`config.mk`:
```
export PLATFORM = asap7
export DESIGN_NAME = eth_pcs_scr_param
export DESIGN_NICKNAME = d
export VERILOG_FILES = /design/src/rtl/eth_pcs_pkg.sv /design/src/rtl/eth_pcs_scr_step.sv /design/src/rtl/eth_pcs_scr_param.sv
export SDC_FILE = /design/constraint.sdc
export NUM_CORES = 1
export LEC_CHECK = 0
export ABC_CLOCK_PERIOD_IN_PS = 320
export BUFFER_PORTS_ARGS = -buffer_cell BUFx2_ASAP7_75t_R
export CORE_ASPECT_RATIO = 0.7
export CORE_MARGIN = 1.5
export CORE_UTILIZATION = 62
export CORNER = TC
export CTS_BUF_LIST = BUFx16f_ASAP7_75t_R
export DETAILED_ROUTE_END_ITERATION = 10
export PLACE_DENSITY = 0.88
export SLEW_MARGIN = 20
export SYNTH_ARGS = -nofsm -noshare
export SYNTH_HDL_FRONTEND = slang
export SYNTH_SLANG_ARGS = --single-unit
```
`constraint.sdc`:
```
# times in ps, capacitances in fF
create_clock -name i_clk -period 320 [get_ports i_clk]
set_input_delay 64 -clock i_clk [delete_from_list [all_inputs] [get_ports i_clk]]
set_output_delay 64 -clock i_clk [all_outputs]
set_load 10 [all_outputs]
```
`src/rtl/eth_pcs_pkg.sv`:
```
// Shared definitions for the 10GBASE-R style self-synchronising scrambler
// family, G(x) = 1 + x^39 + x^58.
package eth_pcs_pkg;

    localparam int W_SCR     = 58;
    localparam int SCR_TAP_A = 38;
    localparam int SCR_TAP_B = 57;

    typedef logic [W_SCR-1:0] scr_state_t;

    localparam scr_state_t SCR_SEED_DEFAULT = {W_SCR{1'b1}};

    typedef enum logic {
        SCR_TX = 1'b0,
        SCR_RX = 1'b1
    } scr_mode_e;

    // Number of set bits in a word of up to 64 bits (callers zero-pad).
    function automatic logic [6:0] popcount64(input logic [63:0] v);
        logic [6:0] c;
        c = '0;
        for (int i = 0; i < 64; i++) begin
            c = c + 7'(v[i]);
        end
        return c;
    endfunction

endpackage

```
`src/rtl/eth_pcs_scr_step.sv`:
```
// One word of the x^58 + x^39 + 1 scrambler/descrambler, fully unrolled.
// Bit 0 of the word is the first bit on the wire and is processed first.
module eth_pcs_scr_step
    import eth_pcs_pkg::*;
#(
    parameter int        W_DATA = 32,
    parameter scr_mode_e MODE   = SCR_TX
) (
    input  scr_state_t        state,
    input  logic [W_DATA-1:0] data,
    output logic [W_DATA-1:0] data_out,
    output scr_state_t        next_state
);

    // Serial LFSR recurrence unrolled across the word; TX feeds back the
    // line bit it produced, RX feeds back the line bit it received.
    always_comb begin : step_loop
        scr_state_t s;
        logic       yb;
        s        = state;
        yb       = 1'b0;
        data_out = '0;
        for (int k = 0; k < W_DATA; k++) begin
            yb          = data[k] ^ s[SCR_TAP_A] ^ s[SCR_TAP_B];
            data_out[k] = yb;
            s           = {s[W_SCR-2:0], (MODE == SCR_RX) ? data[k] : yb};
        end
        next_state = s;
    end

endmodule

```
`src/rtl/eth_pcs_scr_param.sv`:
```
// Parametrised 10GBASE-R PCS scrambler / descrambler with valid handshake,
// per-word bypass, seed load and zero-data test-pattern generator/checker.
// One enabled clock of latency from i_data to o_data.
module eth_pcs_scr_param
    import eth_pcs_pkg::*;
#(
    parameter int         W_DATA   = 32,
    parameter int         SCR_MODE = 0,
    parameter scr_state_t SEED     = SCR_SEED_DEFAULT
) (
    input  logic              i_clk,
    input  logic              i_reset_n,
    input  logic              i_clk_en,
    input  logic              i_valid,
    input  logic [W_DATA-1:0] i_data,
    input  logic              i_bypass,
    input  logic              i_seed_load,
    input  scr_state_t        i_seed,
    input  logic              i_tp_en,
    input  logic              i_tp_clr,
    output logic              o_valid,
    output logic [W_DATA-1:0] o_data,
    output logic [15:0]       o_tp_err_cnt
);

    localparam scr_mode_e MODE = (SCR_MODE == 1) ? SCR_RX : SCR_TX;

    scr_state_t        state;
    scr_state_t        start_state;
    scr_state_t        next_state;
    logic [W_DATA-1:0] step_in;
    logic [W_DATA-1:0] step_out;
    logic [63:0]       step_out_ext;
    logic [6:0]        word_errs;
    logic              count_en;
    logic [15:0]       err_cnt;

    // Counter increment that sticks at all-ones instead of wrapping.
    function automatic logic [15:0] sat_add16(input logic [15:0] a, input logic [6:0] b);
        logic [16:0] sum;
        sum = {1'b0, a} + {10'd0, b};
        return sum[16] ? 16'hFFFF : sum[15:0];
    endfunction

    // A seed load takes effect for the word arriving in the same cycle;
    // the TX test pattern is the scrambled all-zero stream.
    always_comb begin
        start_state  = i_seed_load ? i_seed : state;
        step_in      = (MODE == SCR_TX && i_tp_en) ? '0 : i_data;
        step_out_ext = '0;
        step_out_ext[W_DATA-1:0] = step_out;
        word_errs    = popcount64(step_out_ext);
        count_en     = (MODE == SCR_RX) && i_tp_en && i_valid && !i_bypass;
    end

    eth_pcs_scr_step #(
        .W_DATA (W_DATA),
        .MODE   (MODE)
    ) u_step (
        .state      (start_state),
        .data       (step_in),
        .data_out   (step_out),
        .next_state (next_state)
    );

    // Output stage: LFSR, output word and error counter all freeze while
    // the gearbox stalls, so a stalled stream equals a gapless one.
    always_ff @(posedge i_clk or negedge i_reset_n) begin
        if (!i_reset_n) begin
            state   <= SEED;
            o_valid <= 1'b0;
            o_data  <= '0;
            err_cnt <= '0;
        end else if (i_clk_en) begin
            o_valid <= i_valid;
            if (i_valid) begin
                o_data <= i_bypass ? i_data : step_out;
            end
            if (i_valid && !i_bypass) begin
                state <= next_state;
            end else if (i_seed_load) begin
                state <= i_seed;
            end
            if (i_tp_clr) begin
                err_cnt <= '0;
            end else if (count_en) begin
                err_cnt <= sat_add16(err_cnt, word_errs);
            end
        end
    end

    // The checker exists only on the receive side.
    assign o_tp_err_cnt = (MODE == SCR_RX) ? err_cnt : 16'h0000;

endmodule

```
==> flow_summary.json, run 1 <==
{
  "outcome": "finished clean",
  "yosys.area_share.xor_xnor_pct": 0,
  "row_count": 41,
  "io_pins": 147,
  "syn_avg_cell_area_um2": 0.128,
  "drtIter0Drc": 223,
  "clockRootBuffer": "BUFx16f",
  "finalSetupTns_ps": 0,
  "rsz0062_at_grt": "no",
  "antenna_cells": 0,
  "dr_wl_m3_um": 1350,
  "crit_top_cell": "BUFx3",
  "slew_viol_final": 0,
  "hold_class": "in -> async",
  "cts.sinks": 91,
  "p_per_area_nw_per_um2": 9870,
  "synth-adder-area-share_pct": 0,
  "grt_max_degree": 51,
  "m2_length_um": 907,
  "port_buffers": 129,
  "power_leakage_nw": 87.0,
  "syn2layout_area_growth_pct": 14.6,
  "cts_max_path_buffers": 2,
  "wirelength_um": 2970,
  "viasPerCell": 8.10,
  "min_period_ps": 251,
  "critPathKind": "in -> reg",
  "wl_per_cell_um": 2.55,
  "synth_cell_types": 28,
  "cp_slowest_cell": "BUFx3",
  "synth_seq_area_share_pct": 30.8,
  "core_um2": 178,
  "worst_hold_slack_ps": 17.3,
  "fmax_mhz": 3980,
  "nNetsFinal": 1174,
  "cts_resized": 0,
  "worstPathMaxFanout": 23,
  "first_pass_iters": 4,
  "cts_tree": "built",
  "route.detailed.drc": 0,
  "fin_crit_sh_pct": 78.5,
  "die_h_um": 14.3,
  "maxCapViolations": 0,
  "worstMarginPinSlew_ps": 113,
  "synth-compound-area-share_pct": 33.6,
  "synth_comb_area_leader": "compound AO/OA/AOI/OAI gates",
  "slew_headroom_pct": 64.7,
  "cts_setup_buffers": 0,
  "timing.critical_path.required_ps": 349,
  "ant_nets": 0,
  "drive_above_1_share_pct": 43.2,
  "dr_wl_m4_um": 587,
  "die_area_um2": 272,
  "overflow": 0,
  "fin_util_pct": 72.4,
  "final_cell_area_um2": 129,
  "startpoint_type": "input port",
  "vias": 9425,
  "synth-simple-area-share_pct": 25.4,
  "slowest_delay_ps": 46,
  "clock-skew-final_ps": 5.16,
  "cts.clk_slew.worst_paths_ps": 12,
  "crit_arrival_ps": 280,
  "cp-end-kind": "flop",
  "syn_inst": 876,
  "crit_family": "buffers and inverters",
  "die_w_um": 19.1,
  "cts_made_buffers": 9,
  "grt_pass1_vias": 8278,
  "grt_first_pass_wirelength_um": 4480,
  "finalSetupViolCount": 0,
  "htreeDepth": 3,
  "crit_buf_inv": 3,
  "synth_seq_cells": 91,
  "clock_latency_ps": 51,
  "grt_usage_pct": 12.9,
  "hold_buffers": 0,
  "dp_hpwl_um": 2270,
  "placed_cell_area_um2": 125,
  "final_hold_viol_count": 0,
  "initial_utilization_pct": 63.2,
  "ys_warn_count": 1,
  "crit_chain": "BUFx5, BUFx3, BUFx3, OR2x2, AO211x2, AO21x1, OA211x2",
  "ir_drop_v": 0.00681,
  "syn_area_um2": 112,
  "routabilityCongestion": 0.584
}
==> synth_stat cells <==
cell	instances	share of area, %
AND2x2	42	3.3
AO211x2	32	6.7
AO21x1	26	2.0
AO221x1	19	2.5
AO22x1	10	1.2
AO22x2	9	1.2
AO32x1	19	2.0
AOI211x1	13	2.0
BUFx12f	1	0.23
BUFx2	55	3.6
BUFx3	7	0.55
BUFx4f	5	0.52
BUFx6f	9	1.2
DFFASRHQNx1	91	31
INVx1	105	4.1
INVx2	1	0.052
NAND2x1	70	5.5
NAND2x2	1	0.13
NOR2x1	78	6.1
OA211x2	77	8.0
OA21x2	40	3.6
OA22x2	32	4.2
OAI21x1	3	0.31
OR2x2	58	4.5
OR3x1	45	3.5
OR4x1	26	2.4
TIEHIx1	1	0.039
TIELOx1	1	0.039
==> cells by family after synthesis <==
group / Yosys count
buffers and inverters: 183
and+or+nand+nor: 320
AOI/OAI and AO/OA: 280
DFF: 91
other: 2
==> registers in the layout, summed over array words and instances, names as in the netlist <==
signal	count
o_valid	1
o_data	32
state	58
==> cell type report <==
cell class,count,area (µm²)
Inverter,106,4.65
Clock inverter,7,0.452
Fill cell,935,49.0
Sequential cell,91,34.5
Multi-Input combinational cell,600,66.1
Timing Repair Buffer,161,12.8
Clock buffer,9,2.89
Tap cell,82,2.39
Tie cell,107,4.68
==> cells in the final DEF (no fill, tap or decap), types with 32 or more instances in the layout <==
cell type,n
AND2x2,42
OR2x2,58
AO211x2,32
TIEHIx1,91
OA21x2,40
BUFx2,127
OR3x1,45
INVx1,107
NAND2x1,70
NOR2x1,78
OA211x2,77
OA22x2,32
DFFASRHQNx1,91
==> per-stage QoR <==
step                worst slack, ps  power (mW)  std cells
detailed placement             20.5       0.925       1147
finish                         68.8        1.27       1163
floorplan                      76.5       0.828        981
CTS                            71.4        1.26       1163
global route                   63.9        1.30       1163
global placement               24.0       0.920       1147
==> metal layers <==
metal | GRT usage, % | part of all wire (%)
M4 | 5.45 | 20
M5 | 3.36 | 3.9
M6 | 0 | 0
M2 | 30.3 | 31
M3 | 24.2 | 46
M7 | 0 | 0
==> worst paths after layout <==
path	startpoint	end	slack, ps	depth (start not counted)
hold / removal	i_reset_n	o_data[30]	17	1
hold reg to reg	o_valid	o_valid	57	1
max in group asynchronous	i_reset_n	state[38]	181	2
setup / recovery	i_seed_load	o_data[8]	69	7
min in group i_clk	i_seed[50]	state[50]	56	3
setup reg to reg	state[27]	state[20]	111	4
==> power by group <==
part           total (mW)  internal [mW]  switching, mW
Combinational       0.519          0.218          0.301
Clock               0.343          0.200          0.143
Sequential          0.407          0.369         0.0385
Total                1.27          0.786          0.483
Note: power is estimated with default switching activity, not from simulation.
==> run 2, diff against run 1 <==
--- a/config.mk
+++ b/config.mk
@@ -5,15 +5,15 @@
 export SDC_FILE = /design/constraint.sdc
 export NUM_CORES = 1
 export LEC_CHECK = 0
-export ABC_CLOCK_PERIOD_IN_PS = 320
+export ABC_CLOCK_PERIOD_IN_PS = 230
 export BUFFER_PORTS_ARGS = -buffer_cell BUFx2_ASAP7_75t_R
 export CORE_ASPECT_RATIO = 0.7
 export CORE_MARGIN = 1.5
-export CORE_UTILIZATION = 62
+export CORE_UTILIZATION = 53
 export CORNER = TC
 export CTS_BUF_LIST = BUFx16f_ASAP7_75t_R
 export DETAILED_ROUTE_END_ITERATION = 10
-export PLACE_DENSITY = 0.88
+export PLACE_DENSITY = 0.8
 export SLEW_MARGIN = 20
 export SYNTH_ARGS = -nofsm -noshare
 export SYNTH_HDL_FRONTEND = slang
==> constraint.sdc (replaced) <==
# times in ps, capacitances in fF
create_clock -name i_clk -period 230 [get_ports i_clk]
set_input_delay 46 -clock i_clk [delete_from_list [all_inputs] [get_ports i_clk]]
set_output_delay 46 -clock i_clk [all_outputs]
set_load 10 [all_outputs]
==> run 2 against run 1 <==
  * Worst hold slack got worse by 3.2 ps
  * Via count increased by 3.2%
  * Power increased by 42%
  * Sequential power increased by 39%
  * Largest cell class unchanged
  * Largest power group unchanged
==> flow_summary.json, run 2 (same netlist as run 1, synthesis figures left out) <==
{
  "syn2layout_area_growth_pct": 21.4,
  "worstMarginPinSlew_ps": 98.3,
  "io_pins": 147,
  "grt_max_degree": 35,
  "routabilityCongestion": 0.625,
  "p_int_mw": 1.12,
  "dr_wl_m4_um": 579,
  "wl_per_cell_um": 2.52,
  "grt_first_pass_wirelength_um": 4660,
  "startpoint_type": "flop",
  "initial_utilization_pct": 54.5,
  "drtIter0Drc": 255,
  "viasPerCell": 7.82,
  "grt_usage_pct": 12.1,
  "timing.critical_path.required_ps": 184,
  "fin_ws_ps": 9.66,
  "clockRootBuffer": "BUFx16f",
  "reg_top3": "state: 58 flops, o_data: 32 flops, o_valid: 1 flops",
  "wirelength_um": 3130,
  "dr_wl_m3_um": 1400,
  "grt_pass1_vias": 8495,
  "place_inst": 1227,
  "dp_hpwl_um": 2500,
  "die_area_um2": 309,
  "rsz0062_at_grt": "no",
  "ir_drop_v": 0.00561,
  "clock_latency_ps": 49,
  "overflow": 0,
  "nNetsFinal": 1249,
  "port_buffers": 129,
  "crit_arrival_ps": 174,
  "vias": 9724,
  "row_count": 44,
  "cts_max_path_buffers": 2,
  "sw_frac_of_total_pct": 37.7,
  "clock-skew-final_ps": 3.89,
  "min_period_ps": 220,
  "m2_length_um": 1040,
  "slew_headroom_pct": 69.3,
  "worstPathMaxFanout": 2,
  "power_leakage_nw": 98.7,
  "power.switching_mw": 0.678,
  "ff2ff_path_depth": 4,
  "fin_crit_sh_pct": 95.8,
  "die_w_um": 20.4,
  "finalSetupViolCount": 0,
  "comb_power_share_pct": 42.2,
  "outcome": "finished clean",
  "die_h_um": 15.2,
  "top_register": "state",
  "hold_class": "in -> async",
  "cts_tree": "built",
  "clkPwrFrac_pct": 26.3,
  "final_common_cell": "BUFx2",
  "mostFrequentLayoutCells": "BUFx2 (128), INVx1 (105), DFFASRHQNx1 (91), TIEHIx1 (91), BUFx3 (82)",
  "power_frac_seq_pct": 31.5,
  "first_pass_iters": 4,
  "maxCapViolations": 0,
  "htreeDepth": 3,
  "ant_nets": 0,
  "reg2reg_slack_ps": 20,
  "cts.sinks": 91,
  "route.detailed.drc": 0,
  "place_ws_ps": -30.3,
  "p_per_area_nw_per_um2": 13200,
  "fin_util_pct": 66.1,
  "drive_above_1_share_pct": 47.0,
  "cp-end-kind": "output port",
  "fmax_mhz": 4540,
  "cts.clk_slew.worst_paths_ps": 13,
  "cts_setup_buffers": 0,
  "core_um2": 206,
  "largest_reg_flops": 58,
  "final_hold_viol_count": 0,
  "antenna_cells": 0,
  "slew_viol_final": 0,
  "critPathKind": "reg -> out",
  "final_cell_count_no_fill": 1243,
  "cts_made_buffers": 9
}
[run 2: what timing repair did]
action                    CTS  global route
resized for setup           0             0
hold buffers                1             0
hold endpoints to repair    3             0
[run 2: final timing paths]
kind	startpoint	end
worst min-delay path	i_reset_n	o_data[29]
max in group asynchronous	i_reset_n	state[52]
worst max-delay path	o_data[4]	o_data[4]
min in group i_clk	i_seed[53]	state[53]
worst min register to register	o_valid	o_valid
worst max register to register	state[28]	state[21]
[run 2: worst max-delay path: stages, from the launching register on]
cell and delay, ps:
DFFASRHQNx1 62, INVx1 20, BUFx2 41
[run 2: final cells by class]
cell class              instances  area [µm²]
clock inverters                 6       0.408
fillers                      1066        69.8
tie cells                     107        4.68
multi-input cells             600        66.1
clock buffers                   9        2.89
flip-flops and latches         91        34.5
inverters                     106        4.65
repair buffers                236        20.3
well taps                      88        2.57
[run 2: stage by stage]
step | setup TNS [ps] | power [mW] | area [µm²] | hold WS, ps
floorplan | 0 | 1.15 | 117 | 19.3
global placement | -1750 | 1.32 | 133 | 49.3
detailed placement | -1867 | 1.33 | 133 | 49.0
CTS | 0 | 1.80 | 136 | 12.9
global route | 0 | 1.85 | 136 | 12.2
finish | 0 | 1.80 | 136 | 14.1
[run 2: metal layers]
metal	GRT usage (%)	vias up	share of wire (%)
M1	-	3514	-
M2	28.4	5113	33
M3	22.8	961	45
M4	5.40	132	18
M5	2.80	4	3.6
M6	0	0	0.064
M7	0	-	0
[run 2: power by group through the flow]
| stage | Clock, mW | Combinational, mW | Sequential [mW] |
|---|---|---|---|
| 5_1_grt | 0.487 | 0.787 | 0.572 |
| 4_1_cts | 0.473 | 0.755 | 0.567 |
| 6_report | 0.472 | 0.759 | 0.567 |
| 3_5_place_dp | 0 | 0.753 | 0.573 |
| 3_3_place_gp | 0 | 0.746 | 0.573 |
| 2_1_floorplan | 0 | 0.586 | 0.566 |
==> run 3, diff against run 2 <==
--- a/config.mk
+++ b/config.mk
@@ -14,6 +14,7 @@
 export CTS_BUF_LIST = BUFx16f_ASAP7_75t_R
 export DETAILED_ROUTE_END_ITERATION = 10
 export PLACE_DENSITY = 0.8
+export RECOVER_POWER = 25
 export SLEW_MARGIN = 20
 export SYNTH_ARGS = -nofsm -noshare
 export SYNTH_HDL_FRONTEND = slang
==> constraint.sdc (replaced) <==
# times in ps, capacitances in fF
create_clock -name i_clk -period 230 [get_ports i_clk]
set_input_delay 46 -clock i_clk [delete_from_list [all_inputs] [get_ports i_clk]]
set_output_delay 46 -clock i_clk [all_outputs]
set_load 5 [all_outputs]
==> run 3 against run 2 <==
  * Power shrank 4.1%
  * Fmax increased by 0.98%
  * Clock power about the same
  * Worst setup slack improved by 2.1 ps
  * Final area decreased by 0.11%
  * Worst hold slack improved by 5.4 ps
  * Non-clock buffer count is the same
==> flow_summary.json, run 3 (same netlist as run 1, synthesis figures left out) <==
{
  "outcome": "finished clean",
  "grt_pass1_vias": 8495,
  "initial_utilization_pct": 54.5,
  "die_area_um2": 309,
  "p_per_area_nw_per_um2": 12700,
  "overflow": 0,
  "startpoint_type": "input port",
  "timing.critical_path.required_ps": 269,
  "grt_usage_pct": 12.1,
  "io_pins": 147,
  "final_common_cell": "BUFx2",
  "place_ws_ps": -30.3,
  "syn2layout_area_growth_pct": 21.3,
  "crit_arrival_ps": 257,
  "ant_nets": 0,
  "die_h_um": 15.2,
  "fillCellCount": 1067,
  "place_inst": 1227,
  "worstPathMaxFanout": 20,
  "htreeDepth": 3,
  "final_cell_count_no_fill": 1243,
  "fin_crit_sh_pct": 94.9,
  "nNetsFinal": 1249,
  "worstMarginPinSlew_ps": 139,
  "fin_util_pct": 66.0,
  "grt_max_degree": 35,
  "finalSetupViolCount": 0,
  "route.detailed.drc": 0,
  "cts.clk_slew.worst_paths_ps": 12,
  "core_um2": 206,
  "min_period_ps": 218,
  "startpoint": "i_seed_load",
  "wl_per_cell_um": 2.51,
  "drtIter0Drc": 265,
  "ir_drop_v": 0.00559,
  "cts_max_path_buffers": 2,
  "mostFrequentLayoutCells": "BUFx2 (134), INVx1 (105), DFFASRHQNx1 (91), TIEHIx1 (91), NOR2x1 (78)",
  "antenna_cells": 0,
  "final_hold_viol_count": 0,
  "fmax_mhz": 4580,
  "grt_first_pass_wirelength_um": 4660,
  "finalSetupTns_ps": 0,
  "slew_headroom_pct": 56.5,
  "rsz0062_at_grt": "no",
  "clock-skew-final_ps": 3.87,
  "routabilityCongestion": 0.625,
  "slew_viol_final": 0,
  "critPathKind": "in -> reg",
  "vias": 9681,
  "maxCapViolations": 0,
  "cts.sinks": 91,
  "dp_hpwl_um": 2500,
  "cts_made_buffers": 9,
  "power_leakage_nw": 98.4,
  "cts_tree": "built",
  "fin_ws_ps": 11.8,
  "first_pass_iters": 4,
  "wirelength_um": 3120,
  "largest_reg_flops": 58,
  "die_w_um": 20.4,
  "top_register": "state",
  "row_count": 44,
  "cts_resized": 0,
  "reg_top3": "state: 58 flops, o_data: 32 flops, o_valid: 1 flops",
  "reg2reg_from": "state[28]",
  "clockRootBuffer": "BUFx16f",
  "drive_above_1_share_pct": 47.0,
  "cp-end-kind": "flop",
  "clock_latency_ps": 49,
  "cts_setup_buffers": 0,
  "viasPerCell": 7.79,
  "hold_class": "in -> async",
  "port_buffers": 129
}
==> run 3: changes by cell type in the layout (fill, tap and decap cells not counted) <==
cell / previous run / this run
BUFx2: 128 / 134
BUFx3: 82 / 77
BUFx6f: 24 / 23
==> run 3: what timing repair did <==
action	4_1_cts	5_1_grt
endpoints found under the hold margin	3	0
hold buffers	1	0
endpoints found under the setup margin	0	0
==> run 3: area by class of cell <==
type	instances	area [µm²]	share of cell area [%]
Clock inverter	6	0.408	0.300
Sequential cell	91	34.5	25.4
Tie cell	107	4.68	3.44
Multi-Input combinational cell	600	66.1	48.6
Inverter	106	4.65	3.42
Timing Repair Buffer	236	20.2	14.8
Tap cell	88	2.57	1.89
Clock buffer	9	2.89	2.12
==> run 3: critical path, stage by stage <==
cell and delay, ps:
BUFx5 29, BUFx6f 33, BUFx3 27, NOR2x1 10, AO221x1 37, AO21x1 26
OA211x2 37
==> run 3: metal layers <==
| layer | track usage (%) | wire length, µm | vias to the layer above |
|---|---|---|---|
| M3 | 22.8 | 1390 | 934 |
| M4 | 5.40 | 579 | 119 |
| M2 | 28.4 | 1030 | 5112 |
| M5 | 2.80 | 112 | 2 |
| M1 | - | - | 3514 |
| M6 | 0 | 1 | 0 |
| M7 | 0 | 0 | - |
==> run 3: metrics by stage <==
step                total power, mW  hold slack (ps)  cell area [µm²]
floorplan                      1.08             19.3              117
global placement               1.25             49.3              133
detailed placement             1.25             49.0              133
CTS                            1.72             12.9              136
global route                   1.77             18.3              136
finish                         1.72             19.5              136
==> run 3: worst paths after layout <==
path,cells past startpoint,end,slack (ps)
worst min register to register,1,o_valid,56
min in group i_clk,3,state[50],40
worst max-delay path,7,o_data[16],12
max in group asynchronous,3,state[18],61
worst min-delay path,2,o_data[29],19
worst max register to register,4,state[21],22
==> run 3: where the power goes <==
| group | total (mW) | internal, mW | leakage [nW] | switching, mW |
|---|---|---|---|---|
| logic | 0.684 | 0.330 | 76.8 | 0.354 |
| clock network | 0.473 | 0.277 | 5.01 | 0.196 |
| registers | 0.567 | 0.513 | 16.6 | 0.0545 |
